`src/rtl/arb_pkg.sv`:
```
// Shared types and helpers for the round-robin bus arbiter.
package arb_pkg;

  typedef enum logic {ARB_IDLE, ARB_BUSY} arb_state_t;

  localparam int ONEHOT_MAX   = 64;
  localparam int ONEHOT_IDX_W = 6;

  function automatic logic [ONEHOT_MAX-1:0] onehot_of(input logic [ONEHOT_IDX_W-1:0] idx);
    logic [ONEHOT_MAX-1:0] v;
    v      = '0;
    v[idx] = 1'b1;
    return v;
  endfunction

endpackage

```
`src/rtl/rr_priority_picker.sv`:
```
// Rotating-priority search: first requester after last_owner, wrapping, last_owner checked last.
module rr_priority_picker #(
  parameter int SELECT_WIDTH = 2
) (
  input  logic [2**SELECT_WIDTH-1:0] req,
  input  logic [SELECT_WIDTH-1:0]    last_owner,
  output logic                       found,
  output logic [SELECT_WIDTH-1:0]    pick_index
);

  localparam int N = 2**SELECT_WIDTH;

  logic [SELECT_WIDTH-1:0] cand;

  // Offset N truncates to 0, so last_owner itself is the final candidate.
  always_comb begin
    found      = 1'b0;
    pick_index = last_owner;
    cand       = '0;
    for (int k = 1; k <= N; k++) begin
      cand = last_owner + SELECT_WIDTH'(k);
      if (!found && req[cand]) begin
        found      = 1'b1;
        pick_index = cand;
      end
    end
  end

endmodule

```
`src/rtl/round_robin_arbiter.sv`:
```
// Round-robin owner arbitration for one shared WIDTH-bit datapath.
// Optional forced release after MAX_HOLD grant cycles when ARB_TIMEOUT_EN is defined.
//
//   state    | meaning
//   ARB_IDLE | no owner, bus_valid low, waiting for any request
//   ARB_BUSY | one owner granted until it releases, drops req or times out
module round_robin_arbiter
  import arb_pkg::*;
#(
  parameter int WIDTH        = 16,
  parameter int SELECT_WIDTH = 2,
  parameter int MAX_HOLD     = 16
) (
  input  logic                        clk,
  input  logic                        reset,
  input  logic [2**SELECT_WIDTH-1:0]  req,
  input  logic [2**SELECT_WIDTH-1:0]  release_in,
  input  logic [WIDTH-1:0]            data_in [2**SELECT_WIDTH],
  output logic [2**SELECT_WIDTH-1:0]  grant,
  output logic [SELECT_WIDTH-1:0]     index,
  output logic                        bus_valid,
  output logic [WIDTH-1:0]            data_out,
  output logic                        timeout
);

  localparam int N = 2**SELECT_WIDTH;

  arb_state_t              state_q, state_d;
  logic [N-1:0]            grant_d;
  logic [SELECT_WIDTH-1:0] index_d, last_q, last_d, pick_index;
  logic                    bus_valid_d, timeout_d, found, take, new_grant, hold_expired;

  rr_priority_picker #(.SELECT_WIDTH(SELECT_WIDTH)) u_picker (
    .req        (req),
    .last_owner (last_q),
    .found      (found),
    .pick_index (pick_index)
  );

`ifdef ARB_TIMEOUT_EN
  localparam int HOLD_W = (MAX_HOLD > 2) ? $clog2(MAX_HOLD) : 1;
  logic [HOLD_W-1:0] hold_cnt;

  // Down-counter loaded on each new grant; reaching zero marks the last allowed cycle.
  always_ff @(posedge clk) begin
    if (reset)                                      hold_cnt <= '0;
    else if (new_grant)                             hold_cnt <= HOLD_W'(MAX_HOLD - 1);
    else if (state_q == ARB_BUSY && hold_cnt != '0) hold_cnt <= hold_cnt - 1'b1;
  end

  assign hold_expired = (state_q == ARB_BUSY) && (hold_cnt == '0);
`else
  assign hold_expired = 1'b0;
`endif

  always_comb begin
    state_d     = state_q;
    grant_d     = grant;
    index_d     = index;
    last_d      = last_q;
    bus_valid_d = bus_valid;
    timeout_d   = 1'b0;
    take        = 1'b0;
    new_grant   = 1'b0;
    unique case (state_q)
      ARB_IDLE: take = found;
      ARB_BUSY: begin
        if (!req[index] || release_in[index] || hold_expired) begin
          timeout_d = hold_expired && req[index] && !release_in[index];
          take      = found;
          if (!found) begin
            state_d     = ARB_IDLE;
            grant_d     = '0;
            bus_valid_d = 1'b0;
          end
        end
      end
      default: state_d = ARB_IDLE;
    endcase
    if (take) begin
      state_d     = ARB_BUSY;
      grant_d     = N'(onehot_of(ONEHOT_IDX_W'(pick_index)));
      index_d     = pick_index;
      last_d      = pick_index;
      bus_valid_d = 1'b1;
      new_grant   = 1'b1;
    end
  end

  always_ff @(posedge clk) begin
    if (reset) begin
      state_q   <= ARB_IDLE;
      grant     <= '0;
      index     <= '0;
      last_q    <= SELECT_WIDTH'(N - 1);
      bus_valid <= 1'b0;
      timeout   <= 1'b0;
    end else begin
      state_q   <= state_d;
      grant     <= grant_d;
      index     <= index_d;
      last_q    <= last_d;
      bus_valid <= bus_valid_d;
      timeout   <= timeout_d;
    end
  end

  assign data_out = bus_valid ? data_in[index] : '0;

endmodule

```
`config.mk`:
```
export PLATFORM = asap7
export DESIGN_NAME = round_robin_arbiter
export DESIGN_NICKNAME = d
export VERILOG_FILES = /design/src/rtl/arb_pkg.sv /design/src/rtl/rr_priority_picker.sv /design/src/rtl/round_robin_arbiter.sv
export SDC_FILE = /design/constraint.sdc
export NUM_CORES = 1
export LEC_CHECK = 0
export BUFFER_PORTS_ARGS = -buffer_cell BUFx4_ASAP7_75t_R
export CAP_MARGIN = 10
export CORE_MARGIN = 0.75
export CORE_UTILIZATION = 23
export CORNER = BC
export CTS_CLUSTER_SIZE = 25
export DETAILED_ROUTE_END_ITERATION = 8
export PLACE_DENSITY = 0.59
export SLEW_MARGIN = 20
export SYNTH_ARGS = -nofsm -noshare
export SYNTH_HDL_FRONTEND = slang
export SYNTH_SLANG_ARGS = --single-unit
```
`constraint.sdc`:
```
# times in ps, capacitances in fF
create_clock -name clk -period 160 [get_ports clk]
set_input_delay 16 -clock clk [delete_from_list [all_inputs] [get_ports clk]]
set_output_delay 16 -clock clk [all_outputs]
set_load 3 [all_outputs]
```
Word-level counts from Yosys, hierarchy flattened
Index checks and enable logic that the tools add are counted.
- logic and storage cells: 71
- register bits after elaboration: 10
- input bits: 74
- equality and inequality tests: 1
- order comparisons: 8
- bitwise logic cells: 2
- add/sub/neg operators: 3
- mux-type cells: 40
- reduce and logical (&&, ||, !) cells: 12
- operators with widths (kind ; count):
    $mux W16 ; 3
    $bmux W16 S2 ; 1
    $mux W1 ; 20
    $mux W4 ; 4
    $lt A2 B3 Y1 const B ; 5
    $bmux W1 S2 ; 6
    $mux W2 ; 4
    $lt A2 B7 Y1 const B ; 1
    $add A2 B2 Y2 const B ; 2
    $logic_and A1 B1 Y1 ; 4
    $logic_not A1 Y1 ; 4
    $reduce_bool A2 Y1 ; 2
    $ge A3 B3 Y1 const B ; 1
    $not A2 Y3 ; 1
    $reduce_and A3 Y1 ; 1
    $add A2 B1 Y2 const B ; 1
    $demux W1 S2 ; 1
    $ge A2 B1 Y1 const B ; 1
    $ne A2 B1 Y1 const B ; 1
    $pmux W1 S2 ; 1
    $logic_or A1 B1 Y1 ; 1
    $not A1 Y1 ; 1

Depth between registers and ports, before layout
Gate-level depths: netlist of the first run.
- depth after elaboration: 18
- gate-level depth with buffers: 6
- gate-level depth less buffers: 5

Hierarchy
A second synthesis of the first run with hierarchy kept.
- cell total of the unflattened synthesis: 177
- area total of the unflattened synthesis: 17.904 µm²
- by module, submodules not included (module ; cells an instance ; area each (µm²) ; times used):
    round_robin_arbiter ; 164 ; 16.694 ; 1
    rr_priority_picker ; 13 ; 1.210 ; 1

Worst setup path before layout of the first run
OpenSTA, ideal clock, no wires.
- path type: reg-to-output
- start: reg index[1]
- end: out data_out[10]
- slack: -7.9 ps
- stages on the path, launching flop included: 7
- arrival time: 151.9 ps
- data required time: 144.0 ps
- cells stage by stage: DFFHQNx1 -> BUFx6f -> INVx4 -> BUFx2 -> BUFx2 -> AO21x1 -> OA211x2
- longest elaborated chain between the ends: 5
- ends and longest elaborated chain (element ; line ; RTL):
    start, declared ; round_robin_arbiter.sv:20 ; output logic [SELECT_WIDTH-1:0] index,
    start signal, assigned ; round_robin_arbiter.sv:101 ; index <= index_d;
    $not A2 Y3 (not written as such) ; round_robin_arbiter.sv:108 ; assign data_out = bus_valid ? data_in[index] : '0;
    $bmux W16 S2 ; round_robin_arbiter.sv:108 ;
    $mux W16 (not written as such) (2 in series) ; round_robin_arbiter.sv:108 ;
    $mux W16 ; round_robin_arbiter.sv:108 ;
    end, declared ; round_robin_arbiter.sv:22 ; output logic [WIDTH-1:0] data_out,
Every way passes these cells. The select of a mux whose other input is x is not followed.

Worst setup path after layout of the first run
- start: reg index[1]
- end: out data_out[14]
Same word-level chain as after synthesis.

==> flow_summary_export.csv, run 1 <==
group,metric,value,unit
synth,syn_inst,176,
pwr,p_switching,240,uW
routing,drtIter0Drc,50,
floorplan,placementRows,32,
setup_path,required,144,ps
global_routing,grt-ovfl-total,0,
pwr,ir_drop,3.58,mV
setup_path,cp_common_cell,"BUFx6f",
pwr,pwr-share-seq,0.181,
routing,drtPass1Iterations,3,
worst_hold_path,min_from,"reset",
finish,final_util,0.433,
setup_path,cp_top_family,"flip-flops",
finish,most-common-layout-cells,"78 x BUFx4, 33 x AO21x1, 28 x AND2x2",
finish,nNetsFinal,363,
routing,dr_total_vias,2007,
sta,slew_headroom,0.836,
sta,finalMaxSlewViolations,0,
finish,syn_to_final_growth,82.6,%
synth,avgSynthCellArea,0.103,um^2
clock_tree,clk_pin_slew,15,ps
finish,drive_above_1_share,0.729,
finish,final_common_cell,"BUFx4",
routing,wl,581,um
setup_path,r2r-start,"index[1]",
finish,num_antenna_cells,0,
setup_path,critical_path.max_fanout,6,
pwr,total_power,717,uW
clock_tree,clock_sink_count,10,
global_routing,grt_max_degree,18,
synth,yosysSeqAreaShare,0.161,
pwr,p_comb_frac,0.714,
routing,wl_m3,252,um
routing,viasPerCell,5.70,
setup_path,max_stage_delay,59,ps
sta,worst_pin_slew,52.6,ps
synth,synth_compound_area_frac,0.403,
routing,wl_m2,234,um
floorplan,core_area,76.5,um^2
setup_path,critPathSlowestCell,"DFFHQNx2",
placed_design,post-dp-hpwl,475,um
synth,synth_comb_area_leader,"compound AO/OA/AOI/OAI gates",
status,violations,"negative setup slack",
global_routing,grt_pass1_vias,2010,
setup_path,worstPathCellList,"BUFx6f, AND2x2, AO21x1, OR2x2, OA211x2, BUFx6f",
pwr,netSwitchingFraction,0.334,
floorplan,die_h,10.4,um
synth,ys_warn_count,1,
clock_tree,clk_latency,30,ps
synth,yosys_register_bits,10,
clock_tree,cts-root-buf,"BUFx2",
routing,wl_m4,61,um
clock_tree,cts_tree,"built",
sta,fin_skew,1.84,ps
setup_path,crit_start,"index[1]",
synth,syn_area,18.1,um^2
placed_design,io_buffers,96,
floorplan,initial_core_util,0.237,
floorplan,die_area,108,um^2
floorplan,fp.dieW,10.4,um
sta,grt_setup_unrepaired,"true",
setup_path,crit_path_end_kind,"output port",
synth,synthDistinctLibCells,26,
pwr,p_int,478,uW
routing,wl_per_cell,1.65,um
finish,n_fill_cell,416,
sta,hold_violations,0,
clock_tree,clockBufferDepth,2,
routing,highest_layer,"M5",
pwr,power_frac_clock,0.105,
sta,setup_violations,26,
global_routing,grt_pass1_wl,925,um
synth,synth_adder_area_share,0,
placed_design,place_congestion,0.552,
pwr,p_per_area,21700,nW/um^2
synth,synth_xor_area_frac,0,
flow_run,maxCapViolCount,0,
placed_design,post-place-ws,-24.3,ps
sta,min_period_over_period,1.33,
sta,fin_crit,213,ps
clock_tree,htree_levels,1,
routing,ant_nets,0,
setup_path,critical_path_arrival,197,ps
setup_path,critPathLaunchType,"flip-flop",
floorplan,ios,98,
clock_tree,ctsHoldBuffers,0,
synth,syn_nets,250,
routing,drc_errors,0,
pwr,p_leak,25.0,nW
worst_hold_path,hold_class,"in2reg",
synth,synth-simple-area-share,0.338,
sta,fmax,4.69,GHz
status,status,"finished, violations left",
sta,setup_ws,-53.3,ps
setup_path,crit_type,"reg2out",
clock_tree,cts_made_buffers,3,
setup_path,cp_num_buf_inv,2,
global_routing,track_usage,0.0648,
## power groups by stage
stage / Sequential [mW] / Combinational (mW) / Clock, mW
final: 0.130 / 0.512 / 0.0750
after floorplan: 0.128 / 0.290 / 0
after global placement: 0.131 / 0.450 / 0
after CTS: 0.131 / 0.501 / 0.0761
after global routing: 0.131 / 0.533 / 0.0789
after detailed placement: 0.131 / 0.450 / 0
## registers in the layout (all words and copies together), names as in the netlist
signal	flops
state_q	1
bus_valid	1
grant	4
last_q	2
index	2
## final cells by class
cell class | count | area [um^2] | area share
well taps | 64 | 1.87 | 0.0564
multi-input cells | 138 | 13.9 | 0.418
tie cells | 1 | 0.0437 | 0.00132
clock buffers | 4 | 0.335 | 0.0101
repair buffers | 122 | 13.4 | 0.406
flip-flops and latches | 10 | 2.95 | 0.0889
inverters | 13 | 0.642 | 0.0194
## metrics by stage
step | area, um^2 | hold slack [ps] | TNS, ps | cells
after floorplan | 18.3 | 29.5 | -4.15 | 176
after global placement | 30.5 | 33.6 | -480 | 340
after detailed placement | 30.5 | 33.2 | -499 | 340
after CTS | 32.5 | 0.333 | -1097 | 350
after global routing | 33.1 | 0.608 | -1234 | 352
final | 33.1 | 0.686 | -1106 | 352
## layer usage
metal	GRT usage	vias up
M7	0	-
M6	0	0
M5	0.0229	0
M4	0.0261	46
M3	0.118	137
M2	0.149	990
M1	-	834
## kinds of logic after synthesis
kind of cell	Yosys count
AO/OA/AOI/OAI	70
buffers and inverters	27
flip-flops	10
other	1
AND/OR/NAND/NOR	68
## synthesized netlist by cell type
library cell / number / area (um^2)
AND2x2: 35 / 3.06
AND4x2: 1 / 0.117
AO21x1: 33 / 2.89
AO22x2: 2 / 0.292
AO32x1: 2 / 0.233
AOI211x1: 1 / 0.175
AOI21x1: 4 / 0.467
AOI22x1: 1 / 0.146
BUFx2: 12 / 0.875
BUFx3: 1 / 0.0875
BUFx6f: 1 / 0.146
DFFHQNx1: 10 / 2.92
INVx1: 11 / 0.481
INVx2: 1 / 0.0583
INVx4: 1 / 0.0875
NAND2x1: 5 / 0.437
NOR2x1: 3 / 0.262
NOR3x1: 1 / 0.160
OA211x2: 20 / 2.33
OA21x2: 3 / 0.306
OAI21x1: 4 / 0.467
OR2x2: 17 / 1.49
OR3x1: 1 / 0.0875
OR4x1: 4 / 0.408
OR4x2: 1 / 0.117
TIELOx1: 1 / 0.0437
## path summary, 6_finish.rpt
kind | to | cells after the start | slack [ps]
max reg2reg | last_q[0] | 6 | -34
min | index[0] | 2 | 0.7
max | data_out[14] | 6 | -53
min reg2reg | bus_valid | 1 | 36
## what timing repair did
item | in CTS | in global routing
resized for setup | 50 | 9
setup buffers | 3 | 3
hold endpoints to repair | 0 | 0
pin swaps | 6 | 15
endpoints found under the setup margin | 26 | 27
cloned | 3 | 0
Note: power is estimated with default switching activity, not from simulation.
==> run 2, diff against run 1 <==
Settings changed: CORE_UTILIZATION 23 to 25, PLACE_DENSITY 0.59 to 0.62.
==> flow_summary_export.csv, run 2 (synthesized netlist as in run 1, its figures left out) <==
group,metric,value,unit
finish,largest-register,"grant",
pwr,power_frac_clock,0.108,
finish,final_util,0.454,
finish,syn_to_final_growth,77.6,%
setup_path,reg2reg_slack,-29,ps
routing,dr_total_vias,1976,
placed_design,placed_area,30.6,um^2
finish,most-common-layout-cells,"80 x BUFx4, 35 x AND2x2, 33 x AO21x1",
routing,wl_per_cell,1.59,um
sta,fin_skew,1.73,ps
routing,ant_nets,0,
setup_path,required,144,ps
setup_path,r2r-end,"grant[0]",
pwr,p_int,464,uW
sta,worst_pin_slew,50.2,ps
setup_path,critical_path.endpoint,"data_out[4]",
setup_path,critical_path_arrival,191,ps
floorplan,core_area,71.0,um^2
pwr,netSwitchingFraction,0.335,
clock_tree,clock_sink_count,10,
routing,drc_errors,0,
setup_path,max_stage_delay,51,ps
setup_path,critPathLaunchType,"flip-flop",
setup_path,worstPathCellList,"BUFx6f, INVx6, BUFx6f, AO21x1, OR2x2, OA211x2, BUFx6f",
setup_path,critPathSlowestCell,"DFFHQNx2",
flow_run,maxCapViolCount,0,
setup_path,path_depth,7,
sta,slew_headroom,0.843,
routing,viasPerCell,5.69,
setup_path,cp_num_buf_inv,4,
clock_tree,clk_pin_slew,15,ps
finish,num_antenna_cells,0,
sta,finalMaxSlewViolations,0,
sta,setup_ws,-47.0,ps
clock_tree,ctsHoldBuffers,0,
pwr,p_switching,233,uW
clock_tree,clockBufferDepth,2,
pwr,p_leak,23.8,nW
sta,min_period_over_period,1.29,
floorplan,placementRows,31,
floorplan,fp.dieW,10.0,um
global_routing,grt_max_degree,18,
setup_path,cp_top_family,"buffers and inverters",
pwr,p_comb_frac,0.707,
finish,final_area,32.2,um^2
setup_path,r2r-start,"index[1]",
status,status,"finished, violations left",
setup_path,reg2reg_depth,7,
finish,reg_top3,"grant (4), index (2), last_q (2)",
worst_hold_path,min_from,"reset",
floorplan,die_h,10.0,um
setup_path,crit_start,"index[1]",
clock_tree,cts_tree,"built",
clock_tree,clk_latency,30,ps
sta,hold_violations,0,
routing,wl,552,um
pwr,total_power,697,uW
floorplan,ios,98,
placed_design,place_congestion,0.562,
global_routing,grt_pass1_vias,1948,
global_routing,track_usage,0.0664,
setup_path,crit_path_end_kind,"output port",
finish,nNetsFinal,360,
sta,setup_violations,26,
pwr,ir_drop,3.85,mV
finish,drive_above_1_share,0.733,
clock_tree,htree_levels,1,
placed_design,post-dp-hpwl,466,um
placed_design,io_buffers,96,
finish,final_common_cell,"BUFx4",
clock_tree,cts_made_buffers,3,
routing,drtPass1Iterations,2,
status,violations,"negative setup slack",
routing,drtIter0Drc,32,
pwr,pwr-share-seq,0.186,
placed_design,post-place-ws,-28.9,ps
global_routing,grt_pass1_wl,875,um
setup_path,crit_type,"reg2out",
finish,largest_register_ffs,4,
sta,fin_crit,207,ps
worst_hold_path,hold_class,"in2reg",
pwr,p_per_area,21600,nW/um^2
floorplan,die_area,100,um^2
floorplan,initial_core_util,0.256,
setup_path,cp_common_cell,"BUFx6f",
sta,grt_setup_unrepaired,"true",
sta,fmax,4.83,GHz
global_routing,grt-ovfl-total,0,
setup_path,critical_path.max_fanout,8,
clock_tree,cts-root-buf,"BUFx2",
run 2: final cells by class:
| class | count | area (um^2) |
|---|---|---|
| fill | 387 | 38.7 |
| multi-input combinational | 138 | 13.4 |
| sequential | 10 | 2.96 |
| timing repair buffer | 119 | 12.9 |
| tie | 1 | 0.0437 |
| tap | 62 | 1.81 |
| inverter | 13 | 0.685 |
| clock buffer | 4 | 0.335 |
run 2: through the flow:
stage	TNS, ps	cells	hold WS (ps)
final	-959	347	3.29
after global routing	-1085	347	3.02
after CTS	-962	346	0.758
after detailed placement	-543	339	33.5
after global placement	-529	339	33.5
after floorplan	-4.15	176	29.5
run 2: power by group through the flow:
stage                     clock network, mW  logic, mW  registers, mW
after floorplan                           0      0.290          0.128
after global placement                    0      0.456          0.132
after detailed placement                  0      0.455          0.133
after CTS                            0.0750      0.492          0.129
after global routing                 0.0791      0.511          0.130
final                                0.0750      0.493          0.129
run 2: worst reg2reg max path: cells and delay by family (launching register included):
family	cells	stage delay, ps
compound gates	2	48
buf+inv	3	40
flops	1	52
simple gates	2	43
run 2: timing repair:
action / 4_1_cts / 5_1_grt
setup buffers: 2 / 1
cloned: 1 / 0
resized for setup: 38 / 3
setup endpoints to repair: 26 / 28
pin swaps: 7 / 9
run 2: how the worst min path moves through the flow:
stage	to	slack, ps	cells past startpoint
5_1_grt	index[0]	3	2
2_1_floorplan	index[0]	30	2
4_1_cts	index[0]	0.8	2
6_report	index[0]	3	2
3_5_place_dp	index[0]	34	2
3_3_place_gp	index[0]	33	2
run 2: layer usage:
metal  wire [um]  track usage  vias up
M1             -            -      828
M2           206        0.153      943
M3           225        0.118      163
M4            82       0.0274       42
M5            37       0.0277        0
M6             0            0        0
M7             0            0        -
==> run 3, diff against run 2 <==
Settings changed: ABC_AREA set to 0, MAX_ROUTING_LAYER set to M5.
==> flow_summary_export.csv, run 3 (synthesized netlist as in run 1, its figures left out) <==
group,metric,value,unit
routing,wl,571,um
setup_path,worstPathCellList,"BUFx6f, INVx6, BUFx6f, AO21x1, OR2x2, OA211x2, BUFx6f",
pwr,power_frac_clock,0.107,
finish,syn_to_final_growth,79.7,%
setup_path,critical_path_arrival,192,ps
clock_tree,clockBufferDepth,2,
pwr,ir_drop,4.11,mV
global_routing,grt_pass1_vias,1956,
sta,setup_ws,-48.1,ps
clock_tree,cts_tree,"built",
finish,reg_top3,"grant (4), index (2), last_q (2)",
status,status,"finished, violations left",
placed_design,place_inst,340,
pwr,netSwitchingFraction,0.335,
placed_design,post-dp-hpwl,480,um
global_routing,grtUsagem4,0.0229,
finish,final_util,0.459,
setup_path,path_depth,7,
sta,fmax,4.81,GHz
global_routing,grtUsagem2,0.160,
clock_tree,clk_pin_slew,15,ps
flow_run,maxCapViolCount,0,
global_routing,track_usage,0.0885,
sta,slew_headroom,0.839,
floorplan,ios,98,
clock_tree,clk_latency,30,ps
finish,stdcell_count,349,
finish,drive_above_1_share,0.735,
setup_path,critPathLaunchType,"flip-flop",
sta,grt_setup_unrepaired,"true",
finish,largest-register,"grant",
setup_path,max_stage_delay,51,ps
clock_tree,cts_made_buffers,3,
finish,multi_input_area,13.5,um^2
floorplan,fp.dieW,10.0,um
placed_design,io_buffers,96,
routing,viasPerCell,5.81,
pwr,p_int,471,uW
pwr,p_switching,237,uW
finish,largest_register_ffs,4,
finish,regArea,2.96,um^2
pwr,p_leak,24.3,nW
floorplan,die_h,10.0,um
pwr,pwr-share-seq,0.182,
setup_path,cp_top_family,"buffers and inverters",
routing,dr_total_vias,2026,
setup_path,crit_path_end_kind,"output port",
routing,wl_m2,227,um
pwr,total_power,709,uW
worst_hold_path,hold_class,"in2reg",
status,violations,"negative setup slack",
sta,fin_skew,1.59,ps
routing,drc_errors,0,
pwr,p_comb_frac,0.711,
floorplan,core_area,71.0,um^2
sta,setup_violations,26,
setup_path,critPathSlowestCell,"DFFHQNx2",
finish,nNetsFinal,362,
global_routing,top_usage_layer,"M2",
worst_hold_path,whs_path_depth,2,
clock_tree,cts-root-buf,"BUFx2",
global_routing,use_m3,0.125,
routing,wl_m3,243,um
sta,worst_pin_slew,51.4,ps
global_routing,grt-ovfl-total,0,
pwr,p_per_area,21700,nW/um^2
routing,wl_m4,61,um
finish,most-common-layout-cells,"78 x BUFx4, 34 x AND2x2, 33 x AO21x1",
sta,min_period_over_period,1.30,
setup_path,reg2reg_depth,7,
finish,n_fill_cell,380,
sta,hold_violations,0,
finish,final_common_cell,"BUFx4",
routing,wl_per_cell,1.64,um
clock_tree,htree_levels,1,
routing,ant_nets,0,
setup_path,cp_num_buf_inv,4,
floorplan,initial_core_util,0.256,
finish,num_antenna_cells,0,
sta,finalMaxSlewViolations,0,
setup_path,required,144,ps
floorplan,die_area,100,um^2
routing,drtPass1Iterations,3,
global_routing,grt_max_degree,18,
floorplan,placementRows,31,
placed_design,place_congestion,0.590,
setup_path,critical_path.max_fanout,8,
routing,drtIter0Drc,68,
clock_tree,clock_sink_count,10,
global_routing,grt_pass1_wl,891,um
setup_path,crit_type,"reg2out",
sta,fin_crit,208,ps
setup_path,cp_common_cell,"BUFx6f",
==> run 3: worst paths after layout <==
path / start / to / slack, ps
worst min register to register: bus_valid / bus_valid / 38
worst min-delay path: reset / index[0] / 3
worst max register to register: index[1] / grant[0] / -29
worst max-delay path: index[1] / data_out[6] / -48
==> run 3: cell type report <==
type	count	area share
clock buffers	4	0.0103
inverters	13	0.0210
flip-flops and latches	10	0.0908
multi-input cells	138	0.414
well taps	62	0.0555
tie cells	1	0.00134
repair buffers	121	0.407
==> run 3: power groups by stage <==
| stage | clock network [mW] | registers, mW | logic [mW] |
|---|---|---|---|
| CTS | 0.0758 | 0.129 | 0.495 |
| finish | 0.0755 | 0.129 | 0.504 |
| detailed placement | 0 | 0.133 | 0.456 |
| global placement | 0 | 0.132 | 0.456 |
| global route | 0.0789 | 0.130 | 0.524 |
| floorplan | 0 | 0.128 | 0.290 |
==> run 3: timing repair <==
action                     CTS  global route
resized for setup           41             7
setup buffers                2             2
cloned                       1             0
hold buffers                 0             0
pin swaps                   15             7
setup endpoints to repair   26            28
==> run 3: worst register-to-register path: stages (launching register included) <==
cell	delay, ps
DFFHQNx2	52
BUFx6f	19
INVx6	7
BUFx3	13
OR4x1	11
AND4x2	32
OA211x2	30
AO22x2	18
==> run 3: layer usage <==
metal  vias to the layer above  part of all wire
M1                         832                 -
M7                           -                 0
M4                          44              0.11
M3                         128              0.43
M5                           0             0.067
M2                        1022              0.40
M6                           0                 0
==> run 3: through the flow <==
step / hold slack (ps) / TNS [ps] / setup slack, ps / instance area (um^2)
2_1_floorplan: 29.5 / -4.15 / -1.34 / 18.3
3_3_place_gp: 33.5 / -529 / -27.6 / 30.6
3_5_place_dp: 33.6 / -545 / -28.5 / 30.6
4_1_cts: 0.574 / -961 / -48.0 / 32.2
5_1_grt: 2.44 / -1088 / -53.7 / 32.6
6_report: 2.74 / -954 / -48.1 / 32.6
